==> config.mk <==
export PLATFORM = ihp-sg13g2
export DESIGN_NAME = prog_clock_divider
export DESIGN_NICKNAME = d
export VERILOG_FILES = /design/src/rtl/prog_clock_divider.sv
export SDC_FILE = /design/constraint.sdc
export NUM_CORES = 1
export LEC_CHECK = 0
export ABC_CLOCK_PERIOD_IN_PS = 2180
export BUFFER_PORTS_ARGS = -buffer_cell sg13g2_buf_4
export CORE_ASPECT_RATIO = 1.1
export CORE_MARGIN = 22
export CORE_UTILIZATION = 39
export CTS_CLUSTER_DIAMETER = 60
export DETAILED_ROUTE_END_ITERATION = 10
export GPL_TIMING_DRIVEN = 0
export PLACE_DENSITY = 0.66
export SKIP_LAST_GASP = 1
export SLEW_MARGIN = 20
export SYNTH_ARGS = -nofsm -noshare
export SYNTH_HDL_FRONTEND = slang
export SYNTH_SLANG_ARGS = --single-unit
==> constraint.sdc <==
create_clock -name clk -period 2.18 [get_ports clk]
set_clock_uncertainty 0.05 [all_clocks]
set_input_delay 0.218 -clock clk [delete_from_list [all_inputs] [get_ports clk]]
set_output_delay 0.218 -clock clk [all_outputs]
set_load 0.01 [all_outputs]
==> src/rtl/prog_clock_divider.sv <==
// Multi-channel programmable clock divider. Each channel toggles its clk_out every
// div_a+1 enabled cycles; new divisors are staged in a shadow register and go live at a half-period boundary.
module prog_clock_divider #(
    parameter int NUM_CH    = 4,
    parameter int CNT_W     = 27,
    parameter int RESET_DIV = 49999999,
    localparam int LCH_W    = (NUM_CH > 1) ? $clog2(NUM_CH) : 1
) (
    input  logic              clk,
    input  logic              rst_n,
    input  logic              load,
    input  logic [LCH_W-1:0]  load_ch,
    input  logic [CNT_W-1:0]  load_div,
    input  logic [NUM_CH-1:0] ch_en,
    input  logic              sync,
    output logic [NUM_CH-1:0] clk_out,
    output logic [NUM_CH-1:0] tick
);

    localparam logic [CNT_W-1:0] RST_DIV = CNT_W'(RESET_DIV);

    logic [CNT_W-1:0] cnt_q     [NUM_CH];
    logic [CNT_W-1:0] div_a_q   [NUM_CH];
    logic [CNT_W-1:0] div_s_q   [NUM_CH];
    logic [CNT_W-1:0] div_s_nxt [NUM_CH];
    logic             load_ok;

    // Indices beyond the last channel (possible when NUM_CH is not a power of two) are dropped.
    assign load_ok = load && (32'(load_ch) < NUM_CH);

    // The shadow value as it will stand after this edge, so a load and a
    // same-edge transfer into div_a see the new divisor together.
    always_comb begin
        for (int i = 0; i < NUM_CH; i++) begin
            div_s_nxt[i] = div_s_q[i];
            if (load_ok && (load_ch == LCH_W'(i))) begin
                div_s_nxt[i] = load_div;
            end
        end
    end

    always_ff @(posedge clk or negedge rst_n) begin
        if (!rst_n) begin
            for (int i = 0; i < NUM_CH; i++) begin
                div_s_q[i] <= RST_DIV;
            end
        end else begin
            for (int i = 0; i < NUM_CH; i++) begin
                div_s_q[i] <= div_s_nxt[i];
            end
        end
    end

    always_ff @(posedge clk or negedge rst_n) begin
        if (!rst_n) begin
            clk_out <= '0;
            tick    <= '0;
            for (int i = 0; i < NUM_CH; i++) begin
                cnt_q[i]   <= '0;
                div_a_q[i] <= RST_DIV;
            end
        end else begin
            for (int i = 0; i < NUM_CH; i++) begin
                // Disabled or realigned channels park low at count zero; sync wins over a terminal count.
                if (!ch_en[i] || sync) begin
                    cnt_q[i]   <= '0;
                    clk_out[i] <= 1'b0;
                    tick[i]    <= 1'b0;
                    div_a_q[i] <= div_s_nxt[i];
                end else if (cnt_q[i] == div_a_q[i]) begin
                    cnt_q[i]   <= '0;
                    clk_out[i] <= ~clk_out[i];
                    tick[i]    <= 1'b1;
                    div_a_q[i] <= div_s_nxt[i];
                end else begin
                    cnt_q[i]   <= cnt_q[i] + CNT_W'(1);
                    tick[i]    <= 1'b0;
                end
            end
        end
    end

endmodule
==> summary.txt, run 1 <==
Worst setup path
  • Cells on worst reg2reg path: 11
  • Critical Path AT: 2.17 ns
  • CP Launch Point: cnt_q[8]
  • Category of the critical setup timing path: reg2reg
  • R2r setup slk: 0.17 ns
  • Source of the worst register-to-register timing path: cnt_q[8]
  • Worst EP required: between 2 and 2.5 ns
  • Maximum fanout along the worst path: 8
  • Capturing point of the worst reg2reg path: div_a_q[10]
  • Type of destination of the critical path: flip-flop
  • Setup crit start kind: flip-flop

Detailed routing
  • Final antenna-violating net count: 0
  • Total vias in the final route: 9,729
  • DRC marker count from the first detailed-route iteration: 497
  • DR DRC count: 0
  • Average routed wire per standard cell: around 33 µm
  • DRT Pass-1 Iters: 4
  • Wire length reported by the detailed router: 48.8 mm
  • Average via count per standard cell: ~6.6

Place
  • Routability Congestion: roughly 0.47
  • Standard cell area after detailed placement: around 29,000 µm²
  • Port Buf Inserts: 43
  • HPWL after DPL: around 37 mm

STA
  • Count of final max-slew check failures: 0
  • Final-report hold violation count: 0
  • Max-slew headroom: a little over four fifths
  • Highest Clock Rate: 0.497 GHz
  • Final period demand of the worst path: a little over 2 ns
  • Worst-case hold slack: between 0.05 and 0.06 ns
  • Fin crit share: roughly 92%
  • Number of max-fanout violations in the final report: 0
  • Least-Margin Pin Slew: ~0.42 ns
  • RSZ-0062 raised after global routing: no
  • Final setup fails: 0

Global route
  • Remaining global-route overflow: 0
  • Initial antenna violation count: 0
  • All-Layer GR Usage: approximately 6.7%
  • Vias in the first global route: just over 10,000
  • Pin count of the biggest net entering global routing: 9
  • Global-route wire length before repair: ~74 mm

Status
  • Result of the run: finished clean

Synthesis
  • Synth cell types: 26
  • Synthesized area divided by synthesized cell count: roughly 21 µm²
  • Gate count of the mapped netlist: 1,268
  • Synthesized cell area: 27,200 µm²
  • Top flip-flop cell by instance count after synthesis: sg13g2_dfrbpq_1
  • Syn nets: 1,305
  • Yosys warnings: 1
  • Flip-flop and latch count after synthesis: roughly 330
  • Sequential element share of the synthesized area: about 60%

Floorplan
  • Well Taps: 0
  • Area of the die: 95,000 µm²
  • Ports placed on the boundary: 45
  • CORE AREA: about 70,000 µm²
  • Starting density of the core: between 30% and 40%
  • Die height: around 320 µm
  • Site row count: 73
  • Die Width: about 300 µm

Power and ir drop
  • Leakage power figure: approximately 2600 nW
  • Max IR drop VDD: around 18 mV
  • Power per Cell Area: just over 500 nW/µm²
  • Overall power of the completed layout: 15.7 mW

Clock tree
  • CTS Buffer Depth: 3
  • Number of sinks driven by the clock tree: between 300 and 400
  • TritonCTS clock tree: done
  • Clock latency reported for the late side of the worst-skew pair: about 0.32 ns
  • Master cell of the clock root buffer: sg13g2_buf_8
  • Clock transition at path regs: approximately 0.03 ns
  • Number of clock buffers inserted by TritonCTS: 51
  • Hold_buf cts: 0
  • Number of levels in the clock H-tree: 3

Finish
  • Total inserted antenna cells: 0
  • Area taken by flip-flops and latches: approximately 16,000 µm²
  • Number of fill cells in the layout: 3,896
  • Share of post-route cells with drive strength above 1: a little over a tenth
  • Area delta synth->final: 14.3%
  • Area of the multi-input gates: approximately 10000 µm²
  • Finished layout cell area: 31,100 µm²
  • Nets: around 1,500

Worst hold path
  • Class of the most critical hold timing path: in2reg
  • Hold Path Stages: 3
  • WHS Endpoint: tick[1]
  • Min-Delay Startpoint: ch_en[1]

Job
  • Max-cap violation count: 0
## cells by family after synthesis
group	share of synthesized area, %
mux	9.87
xor+xnor	11.3
flops	59.8
compound gates	2.62
simple gates	12.9
buf+inv	3.56
## area by class of cell
cell class / count / share of cell area (%)
plain buffers: 82 / 2.87
clock buffers: 58 / 7.76
clock inverters: 1 / 0.0175
inverters: 14 / 0.245
multi-input cells: 840 / 32.1
flip-flops and latches: 332 / 52.3
repair buffers: 157 / 4.70
## per-stage QoR
step / util (%) / worst slack, ns / instances / setup TNS, ns
2_1_floorplan: - / 0.844 / 1268 / 0
3_3_place_gp: 40.1 / -0.524 / 1311 / -112.05
6_report: 44.8 / 0.168 / 1484 / 0
4_1_cts: 44.8 / 0.0592 / 1483 / 0
5_1_grt: 44.8 / 0.0235 / 1484 / 0
3_5_place_dp: 41.3 / 0.0556 / 1424 / 0
## how the worst max path moves through the flow
stage,to,slack (ns),cells past startpoint
after CTS,div_a_q[10],0.06,9
after global routing,div_a_q[10],0.02,11
after detailed placement,div_a_q[11],0.06,9
after global placement,cnt_q[46],-0.52,1
final,div_a_q[10],0.17,11
after floorplan,div_a_q[50],0.84,8
## synth_stat cells, types with 24 or more instances
cell type / n / share of area (%)
sg13g2_mux2_1: 148 / 9.9
sg13g2_nand3_1: 39 / 1.3
sg13g2_nor4_1: 29 / 1.2
sg13g2_o21ai_1: 77 / 2.6
sg13g2_nand4_1: 39 / 1.6
sg13g2_buf_1: 35 / 0.93
sg13g2_and2_1: 24 / 0.80
sg13g2_xnor2_1: 103 / 5.5
sg13g2_xor2_1: 108 / 5.8
sg13g2_dfrbpq_1: 332 / 60
sg13g2_nor2_1: 124 / 3.3
sg13g2_nand2_1: 104 / 2.8
## where the power goes
part           switching [mW]  internal, mW
Combinational           0.520         0.535
Clock                    1.78          3.52
Sequential              0.247          9.14
Total                    2.54          13.2
## registers in the layout, summed over array words and instances, names as in the netlist
name	cells
div_s_q	108
clk_out	4
cnt_q	108
div_a_q	108
tick	4
## timing repair
action,in CTS,in global routing
endpoints found under the setup margin,0,32
setup buffers,0,1
gates resized for setup,0,2
## placed cells by master, fill, tap and decap left out, drive strengths merged
cell and count:
a21oi 1, and2 24, and3 7, and4 10, buf 297, dfrbpq 332
inv 15, mux2 148, nand2 104, nand2b 1, nand3 39, nand3b 1
nand4 39, nor2 124, nor2b 8, nor3 10, nor4 33, o21ai 77
or2 1, or3 2, xnor2 103, xor2 108
## worst max-delay path, cell delays in order (launching register included)
cell and delay [ns]:
sg13g2_dfrbpq_1 0.17, sg13g2_buf_4 0.10, sg13g2_xor2_1 0.11, sg13g2_nor4_1 0.15, sg13g2_nand4_1 0.14, sg13g2_buf_4 0.12
sg13g2_o21ai_1 0.09, sg13g2_buf_4 0.12, sg13g2_buf_1 0.25, sg13g2_buf_8 0.15, sg13g2_buf_1 0.23, sg13g2_mux2_1 0.21
## per-layer routing
| metal | wire length [µm] | vias to the layer above | track usage (%) | part of all wire [%] |
|---|---|---|---|---|
| Metal5 | 0 | - | 0 | 0 |
| Metal4 | 1740 | 0 | 0.377 | 3.6 |
| Metal3 | 19600 | 161 | 9.63 | 40 |
| Metal2 | 27400 | 4584 | 17.9 | 56 |
| Metal1 | - | 4984 | - | - |
(Power assumes the default switching activity.)
==> run 2: changes to the inputs <==
Settings changed: ABC_AREA set to 1, ABC_CLOCK_PERIOD_IN_PS 2180 to unset.
==> summary.txt, run 2 <==
Power and ir drop
  • Power per Cell Area: 504 nW/µm² (was 506 nW/µm²)
  • Leakage power figure: 2410 nW (was 2620 nW)
  • Max IR drop VDD: 10.6 mV (was 17.8 mV)
  • Overall power of the completed layout: 15.6 mW (was 15.7 mW)

Synthesis
  • Most used standard cell by instance count after synthesis: sg13g2_dfrbpq_1 (unchanged)
  • Syn nets: 1,408 (was 1,305)
  • Post-synthesis xor/xnor area fraction: 5.08% (was 11.3%)
  • Flip-flop and latch count after synthesis: 332 (unchanged)
  • Gate count of the mapped netlist: 1,371 (was 1,268)
  • Multiplexer share of the synthesized area: 6.56% (was 9.87%)
  • Synthesized cell area: 26,300 µm² (was 27,200 µm²)
  • Top flip-flop cell by instance count after synthesis: sg13g2_dfrbpq_1 (unchanged)
  • Yosys warnings: 1 (unchanged)
  • Synthesized area divided by synthesized cell count: 19.2 µm² (was 21.5 µm²)
  • Largest area contributor in the synthesized netlist: sg13g2_dfrbpq_1 (unchanged)
  • Post-synthesis share of cell area spent on and, or, nand and nor gates: 17.1% (was 12.9%)
  • Top cells by area in the synthesized netlist: sg13g2_dfrbpq_1 (62%), sg13g2_mux2_1 (6.6%), sg13g2_nand2_1 (5.2%), sg13g2_o21ai_1 (4.4%), sg13g2_nor3_1 (3.5%) (was sg13g2_dfrbpq_1 (60%), sg13g2_mux2_1 (9.9%), sg13g2_xor2_1 (5.8%), sg13g2_xnor2_1 (5.5%), sg13g2_nor2_1 (3.3%))
  • Top cells by instance count after synthesis: sg13g2_dfrbpq_1 (332), sg13g2_nand2_1 (190), sg13g2_o21ai_1 (128) (was sg13g2_dfrbpq_1 (332), sg13g2_mux2_1 (148), sg13g2_nor2_1 (124))
  • Fraction of synthesized cell area taken by the top area cell type: 61.9% (was 59.8%)
  • Area fraction in compound gates after synthesis: 5.30% (was 2.62%)
  • Sequential element share of the synthesized area: 61.9% (was 59.8%)
  • Synth cell types: 29 (was 26)
  • Combinational family with the most area after synthesis: simple AND/OR/NAND/NOR gates (unchanged)

Worst setup path
  • Category of the critical setup timing path: reg2reg (unchanged)
  • Bufs and invs on worst path: 19 (was 6)
  • Setup crit start kind: flip-flop (unchanged)
  • Critical-path cell with the highest stage delay: sg13g2_dfrbpq_2 (was sg13g2_buf_1)
  • Delay of the slowest cell on the worst path: 0.20 ns (was 0.25 ns)
  • Cells on worst reg2reg path: 25 (was 11)
  • Maximum fanout along the worst path: 4 (was 8)
  • Number of cells on the critical path: 25 (was 11)
  • Capturing point of the worst reg2reg path: cnt_q[61] (was div_a_q[10])
  • R2r setup slk: -0.16 ns (was 0.17 ns)
  • Source of the worst register-to-register timing path: cnt_q[55] (was cnt_q[8])
  • Critical Path AT: 2.46 ns (was 2.17 ns)
  • CP delay by family, top: buffers and inverters (unchanged)
  • Library cell appearing most often on the critical path: sg13g2_buf_1 (was sg13g2_buf_4)
  • CP Launch Point: cnt_q[55] (was cnt_q[8])
  • Type of destination of the critical path: flip-flop (unchanged)
  • Worst EP required: 2.31 ns (was 2.33 ns)
  • Critical Path End: cnt_q[61] (was div_a_q[10])

Global route
  • Metal2 Track Usage GR: 18.8% (was 17.9%)
  • Global-route wire length before repair: 74.3 mm (was 74.1 mm)
  • Global Route Metal3 Usage: 9.78% (was 9.63%)
  • Gr busiest metal: Metal2 (unchanged)
  • Initial antenna violation count: 0 (unchanged)
  • Pin count of the biggest net entering global routing: 9 (unchanged)
  • All-Layer GR Usage: 6.98% (was 6.73%)
  • Metal4 layer usage reported by global route: 0.405% (was 0.377%)
  • Vias in the first global route: 10,400 (was 10,200)
  • Remaining global-route overflow: 0 (unchanged)

Detailed routing
  • DRC marker count from the first detailed-route iteration: 637 (was 497)
  • DRT Pass-1 Iters: 4 (unchanged)
  • Average via count per standard cell: 6.34 (was 6.56)
  • Wire length reported by the detailed router: 50.7 mm (was 48.8 mm)
  • DR DRC count: 0 (unchanged)
  • Total vias in the final route: 10,600 (was 9,729)
  • Average routed wire per standard cell: 30.3 µm (was 32.9 µm)
  • Final antenna-violating net count: 0 (unchanged)

Finish
  • Total inserted antenna cells: 0 (unchanged)
  • Nets: 1,703 (was 1,515)
  • Top library cells by usage in the layout, fill and taps aside: sg13g2_dfrbpq_1 (324), sg13g2_buf_1 (235), sg13g2_nand2_1 (186) (was sg13g2_dfrbpq_1 (332), sg13g2_mux2_1 (148), sg13g2_buf_1 (146))
  • Commonest non-fill, non-tap cell in the layout: sg13g2_dfrbpq_1 (unchanged)
  • Area delta synth->final: 17.7% (was 14.3%)
  • Share of post-route cells with drive strength above 1: 10.2% (was 10.6%)
  • Number of fill cells in the layout: 3,729 (was 3,896)
  • Final core occ: 46.6% (was 44.8%)
  • Registers with the most flip-flops: cnt_q (108), div_a_q (108), div_s_q (108) (unchanged)

Place
  • Setup slack at placement: -0.174 ns (was 0.0556 ns)
  • Routability Congestion: 0.463 (was 0.467)
  • HPWL after DPL: 37.8 mm (was 37.2 mm)
  • Port Buf Inserts: 44 (was 43)

STA
  • Final setup fails: 2 (was 0)
  • RSZ-0062 raised after global routing: yes (was no)
  • Least-Margin Pin Slew: 0.329 ns (was 0.420 ns)
  • Fin crit share: 107% (was 92.3%)
  • Final-report hold violation count: 0 (unchanged)
  • Number of max-fanout violations in the final report: 0 (unchanged)
  • Count of final max-slew check failures: 0 (unchanged)
  • Highest Clock Rate: 0.428 GHz (was 0.497 GHz)
  • Max-slew headroom: 86.9% (was 83.2%)
  • Worst setup slack after layout: -0.155 ns (was 0.168 ns)
  • Final period demand of the worst path: 2.34 ns (was 2.01 ns)

Floorplan
  • Site row count: 71 (was 73)
  • Well Taps: 0 (unchanged)
  • CORE AREA: 66,300 µm² (was 69,400 µm²)
  • Ports placed on the boundary: 45 (unchanged)
  • Die Width: 292 µm (was 296 µm)
  • Starting density of the core: 39.6% (was 39.2%)
  • Die height: 316 µm (was 321 µm)
  • Area of the die: 92,200 µm² (was 95,000 µm²)

Job
  • Max-cap violation count: 0 (unchanged)

Clock tree
  • Master cell of the clock root buffer: sg13g2_buf_8 (unchanged)
  • Number of levels in the clock H-tree: 3 (unchanged)
  • Clock transition at path regs: 0.03 ns (about the same)
  • TritonCTS clock tree: done (unchanged)
  • Number of clock buffers inserted by TritonCTS: 51 (unchanged)
  • CTS Buffer Depth: 3 (unchanged)
  • Number of sinks driven by the clock tree: 332 (unchanged)
  • Clock latency reported for the late side of the worst-skew pair: 0.32 ns (about the same)

Status
  • Failing checks: setup timing
  • Result of the run: complete, but fails checks (was finished clean)

Worst hold path
  • Class of the most critical hold timing path: in2reg (unchanged)
[run 2: cell count changes in the layout (fill, tap and decap cells not counted), sizes merged, moves of 11 or more]
cell	delta
a21oi	+11
and2	-21
buf	+52
inv	+110
mux2	-53
nand2	+88
nand3	-21
nand4	-11
nor3	+103
nor4	-14
o21ai	+51
xnor2	-50
xor2	-69
[run 2: cells by family (layout without fill, tap and decap cells)]
logic type | Yosys count | in the layout
AOI/OAI and AO/OA | 151 | 151
xor gates and xnor gates | 92 | 92
buffers and inverters | 174 | 475
DFF | 332 | 332
muxes | 95 | 95
and+or+nand+nor | 527 | 527
[run 2: report_power, final]
group	switching [mW]	internal [mW]
clock network	1.76	3.52
registers	0.217	9.10
logic	0.543	0.465
total	2.52	13.1
[run 2: routing by layer]
layer	share of wire, %	vias up	wire [µm]
Metal5	0.022	-	11
Metal4	5.2	4	2650
Metal3	39	313	19600
Metal2	56	4855	28500
Metal1	-	5427	-
[run 2: worst min path at each step]
stage | from | endpoint | cells past startpoint
final | ch_en[3] | tick[3] | 3
after global routing | ch_en[3] | tick[3] | 3
after detailed placement | clk_out[1] | clk_out[1] | 1
after floorplan | cnt_q[0] | cnt_q[0] | 1
after CTS | ch_en[2] | tick[2] | 3
after global placement | clk_out[3] | clk_out[3] | 1
[run 2: repair_timing]
item	in CTS	in global routing
setup buffers	13	77
hold buffers	0	1
endpoints found under the setup margin	21	55
pin swaps	10	33
hold endpoints to repair	0	1
gates resized for setup	2	28
[run 2: layout make-up]
| cell class | count | area (µm²) | area share [%] |
|---|---|---|---|
| inverter | 124 | 677 | 2.19 |
| clock buffer | 58 | 2410 | 7.80 |
| clock inverter | 1 | 5.44 | 0.0176 |
| timing repair buffer | 242 | 2120 | 6.86 |
| multi-input combinational | 865 | 9040 | 29.2 |
| sequential | 332 | 16300 | 52.6 |
| buffer | 50 | 403 | 1.30 |
[run 2: worst min-delay path, stage by stage]
cell and delay (ns):
sg13g2_buf_4 0.06, sg13g2_nand2_1 0.04, sg13g2_nor2_1 0.05
[run 2: through the flow]
step	area [µm²]	instances	hold WS, ns	setup TNS, ns
finish	30900	1672	0.0369	-0.194
global route	30900	1672	0.00847	-1.81
CTS	30300	1594	0.00238	-0.00491
detailed placement	27700	1522	0.239	-1.53
global placement	26900	1415	0.227	-113.66
floorplan	26300	1371	0.215	0
==> run 3: changes to the inputs <==
Settings changed: CELL_PAD_IN_SITES_DETAIL_PLACEMENT set to 0, CELL_PAD_IN_SITES_GLOBAL_PLACEMENT set to 1, CORE_ASPECT_RATIO 1.1 to 0.75, PLACE_DENSITY 0.66 to 0.75.
==> summary.txt, run 3 (synthesis gave the netlist of run 2 again) <==
Power and ir drop
  • Max IR drop VDD: 12.8 mV (was 10.6 mV)
  • Leakage power figure: 2440 nW (was 2410 nW)
  • Power per Cell Area: 519 nW/µm² (was 504 nW/µm²)
  • Overall power of the completed layout: 16.1 mW (was 15.6 mW)

Detailed routing
  • Average routed wire per standard cell: 31.2 µm (was 30.3 µm)
  • Total vias in the final route: 10,400 (was 10,600)
  • Wire length reported by the detailed router: 51.8 mm (was 50.7 mm)
  • DRT Pass-1 Iters: 5 (was 4)
  • Final antenna-violating net count: 0 (unchanged)
  • Average via count per standard cell: 6.27 (was 6.34)
  • DRC marker count from the first detailed-route iteration: 413 (was 637)
  • DR DRC count: 0 (unchanged)

Place
  • Routability Congestion: 0.472 (was 0.463)
  • Standard cell area after detailed placement: 27,700 µm² (about the same)
  • # placed instances: 1,520 (was 1,522)
  • HPWL after DPL: 38.3 mm (was 37.8 mm)
  • Setup slack at placement: -0.195 ns (was -0.174 ns)
  • Port Buf Inserts: 44 (unchanged)

STA
  • Number of max-fanout violations in the final report: 0 (unchanged)
  • Final-report hold violation count: 0 (unchanged)
  • Least-Margin Pin Slew: 0.335 ns (was 0.329 ns)
  • Count of final max-slew check failures: 0 (unchanged)
  • Worst setup slack after layout: 0.0356 ns (was -0.155 ns)
  • Max-slew headroom: 86.6% (was 86.9%)
  • Highest Clock Rate: 0.466 GHz (was 0.428 GHz)
  • RSZ-0062 raised after global routing: yes (unchanged)
  • Final period demand of the worst path: 2.14 ns (was 2.34 ns)
  • Final setup fails: 0 (was 2)
  • Fin crit share: 98.4% (was 107%)
  • Worst-case hold slack: 0.0769 ns (was 0.0369 ns)
  • Post-route setup TNS: 0 ns (was -0.194 ns)

Finish
  • Nets: 1,687 (was 1,703)
  • Commonest non-fill, non-tap cell in the layout: sg13g2_dfrbpq_1 (unchanged)
  • Final non-filler cell total: 1,658 (was 1,672)
  • Top library cells by usage in the layout, fill and taps aside: sg13g2_dfrbpq_1 (323), sg13g2_buf_1 (217), sg13g2_nand2_1 (187) (was sg13g2_dfrbpq_1 (324), sg13g2_buf_1 (235), sg13g2_nand2_1 (186))
  • Finished layout cell area: 31,000 µm² (was 30,900 µm²)
  • Share of post-route cells with drive strength above 1: 10.2% (about the same)
  • Total inserted antenna cells: 0 (unchanged)
  • Final core occ: 46.4% (was 46.6%)
  • Registers with the most flip-flops: cnt_q (108), div_a_q (108), div_s_q (108) (unchanged)
  • Area delta synth->final: 17.9% (was 17.7%)

Clock tree
  • Number of sinks driven by the clock tree: 332 (unchanged)
  • Clock transition at path regs: 0.02 ns (was 0.03 ns)
  • Clock latency reported for the late side of the worst-skew pair: 0.27 ns (was 0.32 ns)
  • Master cell of the clock root buffer: sg13g2_buf_16 (was sg13g2_buf_8)
  • TritonCTS clock tree: done (unchanged)
  • CTS Buffer Depth: 3 (unchanged)
  • Number of levels in the clock H-tree: 3 (unchanged)
  • Number of clock buffers inserted by TritonCTS: 52 (was 51)

Job
  • Max-cap violation count: 0 (unchanged)

Worst setup path
  • Critical-path cell with the highest stage delay: sg13g2_nand4_1 (was sg13g2_dfrbpq_2)
  • Category of the critical setup timing path: reg2reg (unchanged)
  • CP Cell Sequence: nand3_1, nor3_2, nand4_1, nor3_2, nand4_1, buf_2, nor3_2, nand3_1, buf_4, nor4_2, nand3_1, nand2_1, nor2b_1
  • Critical Path AT: 2.24 ns (was 2.46 ns)
  • Maximum fanout along the worst path: 5 (was 4)
  • Setup crit start kind: flip-flop (unchanged)
  • CP Launch Point: cnt_q[54] (was cnt_q[55])
  • Type of destination of the critical path: flip-flop (unchanged)
  • Delay of the slowest cell on the worst path: 0.21 ns (was 0.20 ns)
  • Worst EP required: 2.28 ns (was 2.31 ns)
  • Source of the worst register-to-register timing path: cnt_q[54] (was cnt_q[55])

Floorplan
  • Die Width: 344 µm (was 292 µm)
  • Area of the die: 92,400 µm² (was 92,200 µm²)
  • Die height: 269 µm (was 316 µm)
  • Site row count: 59 (was 71)
  • CORE AREA: 66,800 µm² (was 66,300 µm²)
  • Starting density of the core: 39.4% (was 39.6%)
  • Well Taps: 0 (unchanged)
  • Ports placed on the boundary: 45 (unchanged)

Global route
  • Remaining global-route overflow: 0 (unchanged)
  • Vias in the first global route: 10,900 (was 10,400)
  • Pin count of the biggest net entering global routing: 9 (unchanged)
  • All-Layer GR Usage: 7.23% (was 6.98%)
  • Global-route wire length before repair: 77.6 mm (was 74.3 mm)
  • Initial antenna violation count: 0 (unchanged)

Status
  • Result of the run: finished clean (was complete, but fails checks)

Worst hold path
  • Class of the most critical hold timing path: in2reg (unchanged)
  • Min-Delay Startpoint: ch_en[0] (was ch_en[3])
-- run 3: worst paths after layout --
| check | endpoint | slack [ns] | depth (start not counted) |
|---|---|---|---|
| max | cnt_q[80] | 0.04 | 13 |
| min | tick[0] | 0.08 | 3 |
| max reg2reg | cnt_q[80] | 0.04 | 13 |
| min reg2reg | cnt_q[81] | 0.22 | 1 |
| max in group asynchronous | div_a_q[3] | 0.96 | 5 |
| min in group asynchronous | div_a_q[17] | 0.47 | 3 |
-- run 3: routing by layer --
metal,vias up,global-route usage (%),wire [µm]
Metal1,5378,-,-
Metal2,4834,15.5,24600
Metal3,185,13.2,25300
Metal4,2,0.436,1820
Metal5,-,0,43
-- run 3: what timing repair did --
item	CTS	global route
pin swaps	18	35
endpoints found under the setup margin	27	55
gates resized for setup	3	19
hold buffers	0	0
setup buffers	20	58
-- run 3: worst max-delay path, delay by kind of cell (launching register included) --
family        cells  cell delay (ns)
buf+inv           2             0.23
flops             1             0.20
simple gates     11             1.54
-- run 3: where the power goes --
group	total (mW)	internal, mW	switching (mW)
clock	5.75	3.87	1.88
combinational	1.00	0.461	0.540
sequential	9.34	9.10	0.236
-- run 3: layout make-up --
type,instances,area (µm²)
Fill cell,3753,35800
Sequential cell,332,16300
Multi-Input combinational cell,865,8990
Clock buffer,58,2630
Timing Repair Buffer,226,2010
Inverter,124,677
Buffer,49,379
Clock inverter,4,27.2
